$ cat src/rtl/io_mem_responder.sv
// io_mem_responder: zero-wait-state data RAM plus memory-mapped output FIFO,
// STATUS register and optional free-running TIMER for a single-cycle CPU.
// Optional feature macro: IO_TIMER_EN (adds the 32-bit TIMER at 0x108).
//
// Address map (addr[1:0] ignored, all accesses are full words):
//   addr < 4*RAM_WORDS : data RAM
//   0x100              : FIFO data (write pushes, read peeks head)
//   0x104              : STATUS {overflow, empty, full, count[3:0]}
//   0x108              : TIMER (reads 0 when IO_TIMER_EN is undefined)
module io_mem_responder #(
    parameter int RAM_WORDS  = 64,
    parameter int FIFO_DEPTH = 8
) (
    input  logic        clk,
    input  logic        rst,
    input  logic [31:0] addr,
    input  logic [31:0] writeData,
    input  logic        memWrite,
    output logic [31:0] readData,
    output logic [31:0] out_data,
    output logic        out_valid,
    input  logic        out_ready
);

    localparam int PTR_W  = (FIFO_DEPTH > 1) ? $clog2(FIFO_DEPTH) : 1;
    localparam int CNT_W  = PTR_W + 1;
    localparam int RAM_AW = (RAM_WORDS > 1) ? $clog2(RAM_WORDS) : 1;

    // Word addresses of the IO registers
    localparam logic [29:0] WORD_FIFO   = 30'h0000_0040;
    localparam logic [29:0] WORD_STATUS = 30'h0000_0041;
    localparam logic [29:0] WORD_TIMER  = 30'h0000_0042;

    // ------------------------------------------------------------------
    // Storage and state
    // ------------------------------------------------------------------
    logic [31:0]      r_ram  [RAM_WORDS];
    logic [31:0]      r_fifo [FIFO_DEPTH];
    logic [PTR_W-1:0] r_wr_ptr;
    logic [PTR_W-1:0] r_rd_ptr;
    logic [CNT_W-1:0] r_count;
    logic             r_overflow;

    // ------------------------------------------------------------------
    // Decode and handshake
    // ------------------------------------------------------------------
    logic [29:0]       w_word;
    logic [RAM_AW-1:0] w_ram_idx;
    logic              w_is_ram;
    logic              w_is_fifo;
    logic              w_is_status;
    logic              w_is_timer;
    logic              w_full;
    logic              w_empty;
    logic              w_push_req;
    logic              w_push;
    logic              w_pop;
    logic              w_ovf_set;
    logic              w_ovf_clr;
    logic [31:0]       w_count_ext;
    logic [31:0]       w_status;
    logic [31:0]       w_head;
    logic [31:0]       w_timer_rd;
    logic              w_unused;

    assign w_word      = addr[31:2];
    assign w_ram_idx   = addr[RAM_AW+1:2];
    assign w_is_ram    = (addr < 32'(4 * RAM_WORDS));
    assign w_is_fifo   = !w_is_ram && (w_word == WORD_FIFO);
    assign w_is_status = !w_is_ram && (w_word == WORD_STATUS);
    assign w_is_timer  = !w_is_ram && (w_word == WORD_TIMER);
    assign w_unused    = ^addr[1:0];

    assign w_full      = (r_count == CNT_W'(FIFO_DEPTH));
    assign w_empty     = (r_count == {CNT_W{1'b0}});
    assign w_pop       = !w_empty && out_ready;
    assign w_push_req  = memWrite && w_is_fifo;
    // A push into a full FIFO only succeeds when a pop frees a slot in the same cycle
    assign w_push      = w_push_req && (!w_full || w_pop);
    assign w_ovf_set   = w_push_req && w_full && !w_pop;
    assign w_ovf_clr   = memWrite && w_is_status && writeData[31];

    assign w_count_ext = 32'(r_count);
    assign w_status    = {25'd0, r_overflow, w_empty, w_full, w_count_ext[3:0]};
    assign w_head      = r_fifo[r_rd_ptr];

    assign out_valid   = !w_empty;
    assign out_data    = w_empty ? 32'd0 : w_head;

    // ------------------------------------------------------------------
    // Data RAM (intentionally not reset)
    // ------------------------------------------------------------------

    // RAM write port: store word when the CPU writes inside the RAM window
    always_ff @(posedge clk) begin
        if (memWrite && w_is_ram) begin
            r_ram[w_ram_idx] <= writeData;
        end
    end

    // ------------------------------------------------------------------
    // FIFO
    // ------------------------------------------------------------------

    // FIFO storage write: entries are data only, pointers make them valid
    always_ff @(posedge clk) begin
        if (w_push && !rst) begin
            r_fifo[r_wr_ptr] <= writeData;
        end
    end

    logic [PTR_W-1:0] w_wr_ptr_nxt;
    logic [PTR_W-1:0] w_rd_ptr_nxt;
    logic [CNT_W-1:0] w_count_nxt;
    logic             w_overflow_nxt;

    // Next-state for pointers, occupancy count and sticky overflow
    always_comb begin
        w_wr_ptr_nxt   = r_wr_ptr;
        w_rd_ptr_nxt   = r_rd_ptr;
        w_count_nxt    = r_count;
        w_overflow_nxt = r_overflow;

        if (w_push) begin
            w_wr_ptr_nxt = r_wr_ptr + PTR_W'(1);
        end else begin
            w_wr_ptr_nxt = r_wr_ptr;
        end

        if (w_pop) begin
            w_rd_ptr_nxt = r_rd_ptr + PTR_W'(1);
        end else begin
            w_rd_ptr_nxt = r_rd_ptr;
        end

        case ({w_push, w_pop})
            2'b10:   w_count_nxt = r_count + CNT_W'(1);
            2'b01:   w_count_nxt = r_count - CNT_W'(1);
            default: w_count_nxt = r_count;
        endcase

        // Software clear wins over a same-cycle overflow event
        if (w_ovf_clr) begin
            w_overflow_nxt = 1'b0;
        end else if (w_ovf_set) begin
            w_overflow_nxt = 1'b1;
        end else begin
            w_overflow_nxt = r_overflow;
        end
    end

    // FIFO control registers with asynchronous reset
    always_ff @(posedge clk or posedge rst) begin
        if (rst) begin
            r_wr_ptr   <= {PTR_W{1'b0}};
            r_rd_ptr   <= {PTR_W{1'b0}};
            r_count    <= {CNT_W{1'b0}};
            r_overflow <= 1'b0;
        end else begin
            r_wr_ptr   <= w_wr_ptr_nxt;
            r_rd_ptr   <= w_rd_ptr_nxt;
            r_count    <= w_count_nxt;
            r_overflow <= w_overflow_nxt;
        end
    end

    // ------------------------------------------------------------------
    // TIMER
    // ------------------------------------------------------------------
`ifdef IO_TIMER_EN
    logic [31:0] r_timer;

    // Free-running counter; a CPU write replaces that cycle's increment
    always_ff @(posedge clk or posedge rst) begin
        if (rst) begin
            r_timer <= 32'd0;
        end else if (memWrite && w_is_timer) begin
            r_timer <= writeData;
        end else begin
            r_timer <= r_timer + 32'd1;
        end
    end

    assign w_timer_rd = r_timer;
`else
    assign w_timer_rd = 32'd0;
`endif

    // ------------------------------------------------------------------
    // CPU read mux (combinational, zero wait states)
    // ------------------------------------------------------------------

    // Select read data for the current address; unmapped addresses read 0
    always_comb begin
        readData = 32'd0;
        if (w_is_ram) begin
            readData = r_ram[w_ram_idx];
        end else if (w_is_fifo) begin
            readData = out_data;
        end else if (w_is_status) begin
            readData = w_status;
        end else if (w_is_timer) begin
            readData = w_timer_rd;
        end else begin
            readData = 32'd0;
        end
    end

endmodule

$ cat config.mk
export PLATFORM = asap7
export DESIGN_NAME = io_mem_responder
export DESIGN_NICKNAME = d
export VERILOG_FILES = /design/src/rtl/io_mem_responder.sv
export SDC_FILE = /design/constraint.sdc
export NUM_CORES = 2
export LEC_CHECK = 0
export BUFFER_PORTS_ARGS = -buffer_cell BUFx4_ASAP7_75t_R
export CAP_MARGIN = 15
export CORE_MARGIN = 1
export CORE_UTILIZATION = 40
export CORNER = TC
export DETAILED_ROUTE_END_ITERATION = 6
export HOLD_SLACK_MARGIN = 3.0
export PLACE_DENSITY = 0.65
export SYNTH_ARGS = -nofsm -noshare
export SYNTH_HDL_FRONTEND = slang
export SYNTH_SLANG_ARGS = --single-unit
$ cat constraint.sdc
# times in ps, capacitances in fF
create_clock -name clk -period 600 [get_ports clk]
set_clock_uncertainty 10 [all_clocks]
set_input_delay 60 -clock clk [delete_from_list [all_inputs] [get_ports clk]]
set_output_delay 60 -clock clk [all_outputs]
set_load 5 [all_outputs]
$ cat asap7_excerpts/config.mk
# Excerpt of asap7/config.mk
# A value set with ?= is a default, which the design's own settings replace.
export DONT_USE_CELLS          = *x1p*_ASAP7* *xp*_ASAP7*
export DONT_USE_CELLS          += SDF* ICG*
export IO_PLACER_H             ?= M4
export IO_PLACER_V             ?= M5
export PLACE_DENSITY ?= 0.60
export MIN_ROUTING_LAYER       ?= M2
export MIN_CLK_ROUTING_LAYER   ?= M4
export MAX_ROUTING_LAYER       ?= M7
$ cat asap7_excerpts/tech.lef
# Excerpt of asap7/lef/asap7_tech_1x_201209.lef
LAYER M2
  TYPE ROUTING ;
  DIRECTION HORIZONTAL ;
  WIDTH 0.018 ;
  PITCH 0.045 0.036 ;
END M2
LAYER M3
  TYPE ROUTING ;
  DIRECTION VERTICAL ;
  PITCH 0.036 ;
  WIDTH 0.018 ;
END M3
LAYER M4
  TYPE ROUTING ;
  DIRECTION HORIZONTAL ;
  PITCH 0.048 ;
  WIDTH 0.024 ;
END M4
LAYER M5
  TYPE ROUTING ;
  DIRECTION VERTICAL ;
  PITCH 0.048 ;
  WIDTH 0.024 ;
END M5
LAYER M6
  TYPE ROUTING ;
  DIRECTION HORIZONTAL ;
  PITCH 0.064 ;
  WIDTH 0.032 ;
END M6
LAYER M7
  TYPE ROUTING ;
  DIRECTION VERTICAL ;
  PITCH 0.064 ;
  WIDTH 0.032 ;
  TYPE ROUTING ;
  DIRECTION VERTICAL ;
END M7
# Excerpt of asap7/lef/asap7sc7p5t_28_R_1x_220121a.lef
SITE asap7sc7p5t
  CLASS CORE ;
  SIZE 0.054 BY 0.270 ;
END asap7sc7p5t
$ cat asap7_excerpts/setRC.tcl
# Excerpt of asap7/setRC.tcl
# Resistance in kohm and capacitance in fF, per um of wire. Final timing uses extracted values instead.
set_layer_rc -layer M2 -resistance 4.62311E-02 -capacitance 1.84542E-01
set_layer_rc -layer M3 -resistance 3.63251E-02 -capacitance 1.53955E-01
set_layer_rc -layer M4 -resistance 2.03083E-02 -capacitance 1.89434E-01
set_layer_rc -layer M5 -resistance 1.93005E-02 -capacitance 1.71593E-01
set_layer_rc -layer M6 -resistance 1.18619E-02 -capacitance 1.76146E-01
set_layer_rc -layer M7 -resistance 1.25311E-02 -capacitance 1.47030E-01
set_wire_rc -signal -resistance 3.23151E-02 -capacitance 1.73323E-01
set_wire_rc -clock -resistance 5.13971E-02 -capacitance 1.44549E-01
$ cat asap7_excerpts/cells.lib
/* Parts of the Liberty data used for synthesis and timing (excerpt, values as in the source).
   Cells: for some kinds of gate, the type with the most instances after synthesis. Some cells of
   the worst setup path after synthesis are included. Some of that path's arcs have their delay
   table, with only the index points near the path's slews and loads. Where several tables fit an
   arc's edges, the slowest sets its delay; tables that set no delay on this path are left out. The
   other tables are samples, cut to their first index points. Units and nominal conditions, the same
   in each file, are given once. Everything else is left out. */
/* asap7/lib/NLDM/asap7sc7p5t_AO_RVT_TT_nldm_211120.lib.gz */
library (asap7sc7p5t_AO_RVT_TT_nldm_211120) {
  delay_model : table_lookup;
  capacitive_load_unit (1,ff);
  leakage_power_unit : "1pW";
  time_unit : "1ps";
  voltage_unit : "1V";
  input_threshold_pct_fall : 50;
  input_threshold_pct_rise : 50;
  nom_temperature : 25;
  nom_voltage : 0.7;
  output_threshold_pct_fall : 50;
  output_threshold_pct_rise : 50;
  slew_lower_threshold_pct_fall : 10;
  slew_lower_threshold_pct_rise : 10;
  slew_upper_threshold_pct_fall : 90;
  slew_upper_threshold_pct_rise : 90;
  operating_conditions (PVT_0P7V_25C) {
    process : 1;
    temperature : 25;
    voltage : 0.7;
  }
  lu_table_template (delay_template_7x7_x1) {
    variable_1 : input_net_transition;
    variable_2 : total_output_net_capacitance;
  }
  cell (AO21x1_ASAP7_75t_R) {
    area : 0.08748;
    leakage_power () {
      value : 121.333;
    }
    pin (Y) {
      direction : output;
      function : "(A1 * A2) + (B)";
    }
    pin (A1) {
      direction : input;
      capacitance : 0.556025;
      rise_capacitance : 0.556025;
      fall_capacitance : 0.547479;
    }
    pin (A2) {
      direction : input;
      capacitance : 0.57002;
      rise_capacitance : 0.57002;
      fall_capacitance : 0.56961;
    }
    pin (B) {
      direction : input;
      capacitance : 0.570737;
      rise_capacitance : 0.56451;
      fall_capacitance : 0.570737;
    }
  }
  cell (AO22x1_ASAP7_75t_R) {
    area : 0.13122;
    pin (Y) {
      direction : output;
      function : "(A1 * A2) + (B1 * B2)";
      timing () {
        related_pin : "A2";
        timing_sense : positive_unate;
        timing_type : combinational;
        when : "(A1 * !B1 * B2)";
        cell_fall (delay_template_7x7_x1) {
          index_1 ("10, 20");
          index_2 ("0.72, 1.44, 2.88");
          values ( \
            "25.9338, 29.2303, 34.7925", \
            "28.4602, 31.7514, 37.3044" \
          );
        }
      }
    }
    pin (A1) {
      direction : input;
      capacitance : 0.373286;
      rise_capacitance : 0.373286;
      fall_capacitance : 0.372736;
    }
    pin (A2) {
      direction : input;
      capacitance : 0.408576;
      rise_capacitance : 0.404259;
      fall_capacitance : 0.408576;
    }
    pin (B1) {
      direction : input;
      capacitance : 0.396932;
      rise_capacitance : 0.396932;
      fall_capacitance : 0.391589;
    }
    pin (B2) {
      direction : input;
      capacitance : 0.423442;
      rise_capacitance : 0.423442;
      fall_capacitance : 0.423239;
    }
  }
}
/* asap7/lib/NLDM/asap7sc7p5t_INVBUF_RVT_TT_nldm_220122.lib.gz */
library (asap7sc7p5t_INVBUF_RVT_TT_nldm_211120) {
  lu_table_template (delay_template_7x7_x1) {
    variable_1 : input_net_transition;
    variable_2 : total_output_net_capacitance;
  }
  cell (BUFx2_ASAP7_75t_R) {
    area : 0.0729;
    pin (Y) {
      direction : output;
      function : "A";
      timing () {
        related_pin : "A";
        timing_sense : positive_unate;
        timing_type : combinational;
        cell_fall (delay_template_7x7_x1) {
          index_1 ("5, 10, 20, 40");
          index_2 ("5.76, 11.52, 23.04");
          values ( \
            "26.7805, 36.4587, 55.2937", \
            "28.4881, 38.1668, 57.0363", \
            "32.0155, 41.7962, 60.6564", \
            "38.7057, 48.4234, 67.1997" \
          );
        }
      }
    }
    pin (A) {
      direction : input;
      capacitance : 0.534279;
      rise_capacitance : 0.534279;
      fall_capacitance : 0.53423;
    }
  }
}
/* asap7/lib/NLDM/asap7sc7p5t_OA_RVT_TT_nldm_211120.lib.gz */
library (asap7sc7p5t_OA_RVT_TT_nldm_211120) {
  lu_table_template (delay_template_7x7_x1) {
    variable_1 : input_net_transition;
    variable_2 : total_output_net_capacitance;
  }
  cell (OA21x2_ASAP7_75t_R) {
    area : 0.10206;
    leakage_power () {
      value : 177.822;
    }
    pin (Y) {
      direction : output;
      function : "(A1 * B) + (A2 * B)";
    }
    pin (A1) {
      direction : input;
      capacitance : 0.554684;
      rise_capacitance : 0.547145;
      fall_capacitance : 0.554684;
    }
    pin (A2) {
      direction : input;
      capacitance : 0.584891;
      rise_capacitance : 0.583924;
      fall_capacitance : 0.584891;
    }
    pin (B) {
      direction : input;
      capacitance : 0.572654;
      rise_capacitance : 0.572654;
      fall_capacitance : 0.565111;
    }
  }
  cell (OAI22x1_ASAP7_75t_R) {
    area : 0.1458;
    pin (Y) {
      direction : output;
      function : "(!A1 * !A2) + (!B1 * !B2)";
      timing () {
        related_pin : "A2";
        timing_sense : negative_unate;
        timing_type : combinational;
        when : "(!A1 * B1 * !B2)";
        cell_fall (delay_template_7x7_x1) {
          index_1 ("40, 80");
          index_2 ("0.72, 1.44");
          values ( \
            "17.0781, 20.4084", \
            "21.8623, 26.3294" \
          );
        }
      }
    }
    pin (A1) {
      direction : input;
      capacitance : 1.07027;
      rise_capacitance : 1.05422;
      fall_capacitance : 1.07027;
    }
    pin (A2) {
      direction : input;
      capacitance : 1.2082;
      rise_capacitance : 1.2082;
      fall_capacitance : 1.20629;
    }
    pin (B1) {
      direction : input;
      capacitance : 0.978748;
      rise_capacitance : 0.977069;
      fall_capacitance : 0.978748;
    }
    pin (B2) {
      direction : input;
      capacitance : 1.12179;
      rise_capacitance : 1.12179;
      fall_capacitance : 1.1063;
    }
  }
}
/* asap7/lib/NLDM/asap7sc7p5t_SEQ_RVT_TT_nldm_220123.lib */
library (asap7sc7p5t_SEQ_RVT_TT_nldm_220123) {
  power_lut_template (passive_power_template_7x1) {
    variable_1 : input_transition_time;
  }
  cell (DFFHQNx1_ASAP7_75t_R) {
    area : 0.2916;
    leakage_power () {
      value : 229.737;
    }
    pin (QN) {
      direction : output;
      function : "IQN";
    }
    pin (CLK) {
      direction : input;
      capacitance : 0.474736;
      rise_capacitance : 0.474467;
      fall_capacitance : 0.474736;
      internal_power () {
        when : "(!D * !QN)";
        fall_power (passive_power_template_7x1) {
          index_1 ("5, 10, 20");
          values ( \
            "0.573837, 0.570405, 0.564506" \
          );
        }
      }
    }
    pin (D) {
      direction : input;
      capacitance : 0.558822;
      rise_capacitance : 0.558822;
      fall_capacitance : 0.555706;
    }
    ff (IQN,IQNN) {
      clocked_on : "CLK";
      next_state : "!D";
    }
  }
}
/* asap7/lib/NLDM/asap7sc7p5t_SIMPLE_RVT_TT_nldm_211120.lib.gz */
library (asap7sc7p5t_SIMPLE_RVT_TT_nldm_211120) {
  lu_table_template (delay_template_7x7_x1) {
    variable_1 : input_net_transition;
    variable_2 : total_output_net_capacitance;
  }
  power_lut_template (power_template_7x7_x1) {
    variable_1 : input_transition_time;
    variable_2 : total_output_net_capacitance;
  }
  cell (NAND2x1_ASAP7_75t_R) {
    area : 0.08748;
    leakage_power () {
      value : 91.2355;
    }
    pin (Y) {
      direction : output;
      function : "(!A) + (!B)";
      timing () {
        related_pin : "A";
        timing_sense : negative_unate;
        timing_type : combinational;
        cell_rise (delay_template_7x7_x1) {
          index_1 ("20, 40");
          index_2 ("2.88, 5.76, 11.52, 23.04");
          values ( \
            "24.5881, 36.0576, 58.8838, 104.254", \
            "32.1452, 43.7216, 66.2966, 111.945" \
          );
        }
      }
      internal_power () {
        related_pin : "B";
        rise_power (power_template_7x7_x1) {
          index_1 ("5, 10");
          index_2 ("0.72, 1.44");
          values ( \
            "0.193895, 0.201608", \
            "0.186267, 0.19231" \
          );
        }
      }
    }
    pin (A) {
      direction : input;
      capacitance : 0.990183;
      rise_capacitance : 0.990183;
      fall_capacitance : 0.953971;
    }
    pin (B) {
      direction : input;
      capacitance : 0.990331;
      rise_capacitance : 0.988843;
      fall_capacitance : 0.990331;
    }
  }
}
; Use of the excerpt's cells after synthesis
[synth_cells_by_type]
columns = lib_cell, count, area_um2
row1 = DFFHQNx1, 2304, 671.846
row2 = NAND2x1, 1809, 158.251
row3 = OA21x2, 1471, 150.130
row4 = AO21x1, 1251, 109.437
row5 = BUFx2, 1097, 79.971
row6 = OAI22x1, 236, 34.409
row7 = AO22x1, 30, 3.937
row8 = other types (35), 3240, 319.812
row9 = total, 11438, 1527.794

; Worst setup path after synthesis, arc by arc
; No wires, ideal clock.
[synth_launch]
path_type = input port to output port
input_arrival_ps = 60.0
[synth_path_arcs]
columns = lib_cell, arc, edges, in_slew_ps, fanout, output_load_fF, arc_delay_ps
row1 = BUFx2, A -> Y, fall -> fall, 0.0, 9, 5.81, 25.2
row2 = BUFx2, A -> Y, fall -> fall, 23.8, 10, 6.41, 34.4
row3 = BUFx2, A -> Y, fall -> fall, 25.9, 10, 6.41, 35.1
row4 = NAND2x1, A -> Y, fall -> rise, 26.0, 10, 8.67, 49.9
row5 = BUFx2, A -> Y, rise -> rise, 83.3, 10, 9.51, 52.6
row6 = OAI22x1, A2 -> Y, rise -> fall, 46.2, 1, 0.55, 17.0
row7 = OR4x1, B -> Y, fall -> fall, 17.9, 1, 0.41, 35.3
row8 = AO22x1, A2 -> Y, fall -> fall, 11.8, 1, 0.57, 25.7
row9 = OR4x1, D -> Y, fall -> fall, 10.3, 1, 0.57, 36.9
row10 = AO21x1, A2 -> Y, fall -> fall, 13.0, 1, 5.00, 36.5
[synth_capture]
arrival_time_ps = 408.5
t_required_ps = 530.0
path_slack_ps = 121.5

==> results.tsv <==
metric	value	unit
status	finished with violations	
failing checks	max-slew violations, negative setup slack	
Reg area	676	um2
clock buffer depth	3	
Worst R2R Path Depth	7	
WHS Path Cells	4	
simple logic cell fraction of the synthesized area	0.209	
worst-skew pair later-pin latency	114	ps
most frequent cells in the layout	DFFHQNx1, NAND2x1, OA21x2	
first-pass GRT wire length	61.8	mm
Die X	63.8	um
Crit path top cell by count	BUFx6f	
I/O pin count	133	
f_max	1610	MHz
Peak VDD IR	6430	uV
Final Critical Period	621	ps
post-synthesis cell type count	42	
Congestion Overflow GR	0	
RR Endpoint	r_fifo[7][19]	
GP Congestion	0.593	
critical-path cell list	BUFx8 > INVx6 > BUFx6f > BUFx6f > OR4x1 > OA211x2 > AOI21x1 > OR5x1 > OA21x2 > AO21x1 > BUFx4	
drt drc	0	
Final Slew Violations	12	
final setup violation count	27	
Port Buffers	130	
largest net degree at the start of global routing	119	
via count	109000	
drt total wl	44.6	mm
Post-synth top flop	DFFHQNx1	
Fin. Hold Viols	0	
share of cells above drive strength 1	0.308	
synthesized flop and latch total	2315	
Worst Setup End Kind	output pin	
htree depth	3	
CTS tree	built	
Yosys warning count	1	
largest family of logic cells by synthesized area	compound AO/OA/AOI/OAI gates	
via/cell ratio	9.17	
Worst Setup SP	addr[2]	
Total Routing Usage GR	0.126	
Starting Density	0.402	
post-layout util	0.424	
Crit Path Category	input port to output pin	
cell row count	228	
XOR/XNOR share of the synthesized area	0.000735	
Hold Path Sink	r_ram[54][19]	
Core Footprint	3800	um2
Die H	63.8	um
clock slew at reported path FFs	15	ps
max incr delay on CP	52	ps
RSZ-0062 raised after global routing	yes	
HP Start	writeData[19]	
Syn Inst Count	11400	
Initial DRT Pass Iterations	5	
flop-to-flop setup slack	175	ps
Hold Path Class	input port to flip-flop	
initial DRC count	2568	
Multi-input gate area	744	um2
Root Buffer Master	BUFx16f	
peak fanout along the critical path	57	
Placement Setup Slack	-5.96	ps
vias in the first global route	92700	
WP data arrival	551	ps
Routed WL per cell	3.76	um
static leakage	1660	nW
final net count	11100	
CP max-delay cell	OR5x1	
Critical Path Start Type	input port	
post-synthesis adder-cell area fraction	0.000134	
Fillers	16800	
actual slew at the worst max-slew pin	328	ps
Routed Antenna Nets	0	
Setup WS post-layout	-21.1	ps
CTS buffer count	120	
post-DP HPWL	27.8	mm
Mapped Area	1530	um2
reg2reg start	r_count[2]	
Pwr Density	6300	nW/um2
Seq/Total Area, Yosys	0.442	
total of max-cap violations	0	
commonest non-fill, non-tap cell in the layout	DFFHQNx1	
Compound-Gate Fraction of Synth Area	0.276	
Period Utilization, post-route	1.04	
Area Overhead vs Synth	5.33	%
asr flop ratio synth	0.00475	
slew margin rel.	-0.0248	
clk sinks	2315	
die area	4070	um2
syn_area_per_cell	0.134	um2
# diodes	0	
WP data required	530	ps
## per-stage QoR
step / hold slack [ps] / power (mW) / TNS (ps) / cells / instance area [um2]
final: 23.9 / 10.1 / -277 / 11900 / 1610
after global routing: 19.2 / 10.3 / -333 / 11900 / 1610
after CTS: 3.20 / 10.1 / -5.07 / 11800 / 1600
after detailed placement: 54.5 / 6.03 / -5.96 / 11500 / 1530
after global placement: 54.6 / 6.03 / -7.98 / 11500 / 1530
after floorplan: 53.4 / 5.71 / 0 / 11400 / 1530
## layout make-up
type	instances	share of cell area
Sequential cell	2315	0.420
Tie cell	11	0.000299
Timing Repair Buffer	700	0.0496
Clock inverter	26	0.00215
Inverter	395	0.0109
Multi-Input combinational cell	7525	0.462
Clock buffer	198	0.0424
Tap cell	686	0.0124
## synthesized netlist by cell type, types with 30 or more instances
| library cell | count | share of area |
|---|---|---|
| AOI21x1 | 50 | 0.0038 |
| OA222x2 | 70 | 0.0080 |
| AND2x2 | 327 | 0.019 |
| NOR2x1 | 957 | 0.055 |
| OA22x2 | 200 | 0.019 |
| AO221x1 | 59 | 0.0056 |
| NAND2x1 | 1809 | 0.10 |
| AO22x1 | 30 | 0.0026 |
| OR3x1 | 185 | 0.011 |
| AO32x1 | 76 | 0.0058 |
| OAI21x1 | 87 | 0.0066 |
| BUFx2 | 1097 | 0.052 |
| BUFx3 | 87 | 0.0050 |
| DFFHQNx1 | 2304 | 0.44 |
| AND3x1 | 54 | 0.0031 |
| OR2x2 | 54 | 0.0031 |
| INVx1 | 395 | 0.011 |
| OR4x1 | 160 | 0.011 |
| AND4x1 | 43 | 0.0029 |
| OA21x2 | 1471 | 0.098 |
| OAI22x1 | 236 | 0.023 |
| AO21x1 | 1251 | 0.072 |
| OA211x2 | 300 | 0.023 |
## per-layer routing
metal / GRT usage / up-vias / wire length (um)
M7: 0.000582 / - / 25
M6: 0.000697 / 4 / 49
M5: 0.0165 / 28 / 807
M4: 0.0415 / 549 / 6280
M3: 0.262 / 8157 / 21600
M2: 0.291 / 61900 / 15800
M1: - / 38100 / -
## worst max path at each step
stage / end / slack [ps] / cells past startpoint
after global placement: readData[8] / -8 / 10
after detailed placement: readData[8] / -6 / 10
after CTS: readData[2] / -3 / 9
after global routing: readData[27] / -20 / 12
final: readData[19] / -21 / 11
after floorplan: readData[26] / 121 / 10
## where the power goes
group	leakage [nW]	switching, mW	total, mW	internal [mW]
registers	489	0.0107	4.57	4.56
logic	1060	0.798	1.34	0.546
clock network	113	1.67	4.22	2.55
## kinds of logic after synthesis
logic type | after synthesis
XOR/XNOR | 7
AO/OA/AOI/OAI | 3907
flip-flops | 2315
buffers and inverters | 1597
other | 1
adder cells (fa/ha/maj) | 1
AND/OR/NAND/NOR | 3610
## timing repair
item,CTS,global route
hold buffers,75,3
setup buffers,0,20
pin swaps,0,19
endpoints found under the setup margin,6,24
gates cloned,0,4
endpoints found under the hold margin,837,4
resized for setup,3,74
## sequential cells by signal, indices dropped and copies added (netlist names)
signal,cells
r_count,4
r_fifo,256
r_overflow,1
r_ram,2048
r_rd_ptr,3
r_wr_ptr,3
## critical path: cells and delay by family
kind | cells | cell delay, ps
buffers and inverters | 5 | 191
AOI/OAI and AO/OA | 4 | 108
and+or+nand+nor | 2 | 74
Note: power is estimated with default switching activity, not from simulation.
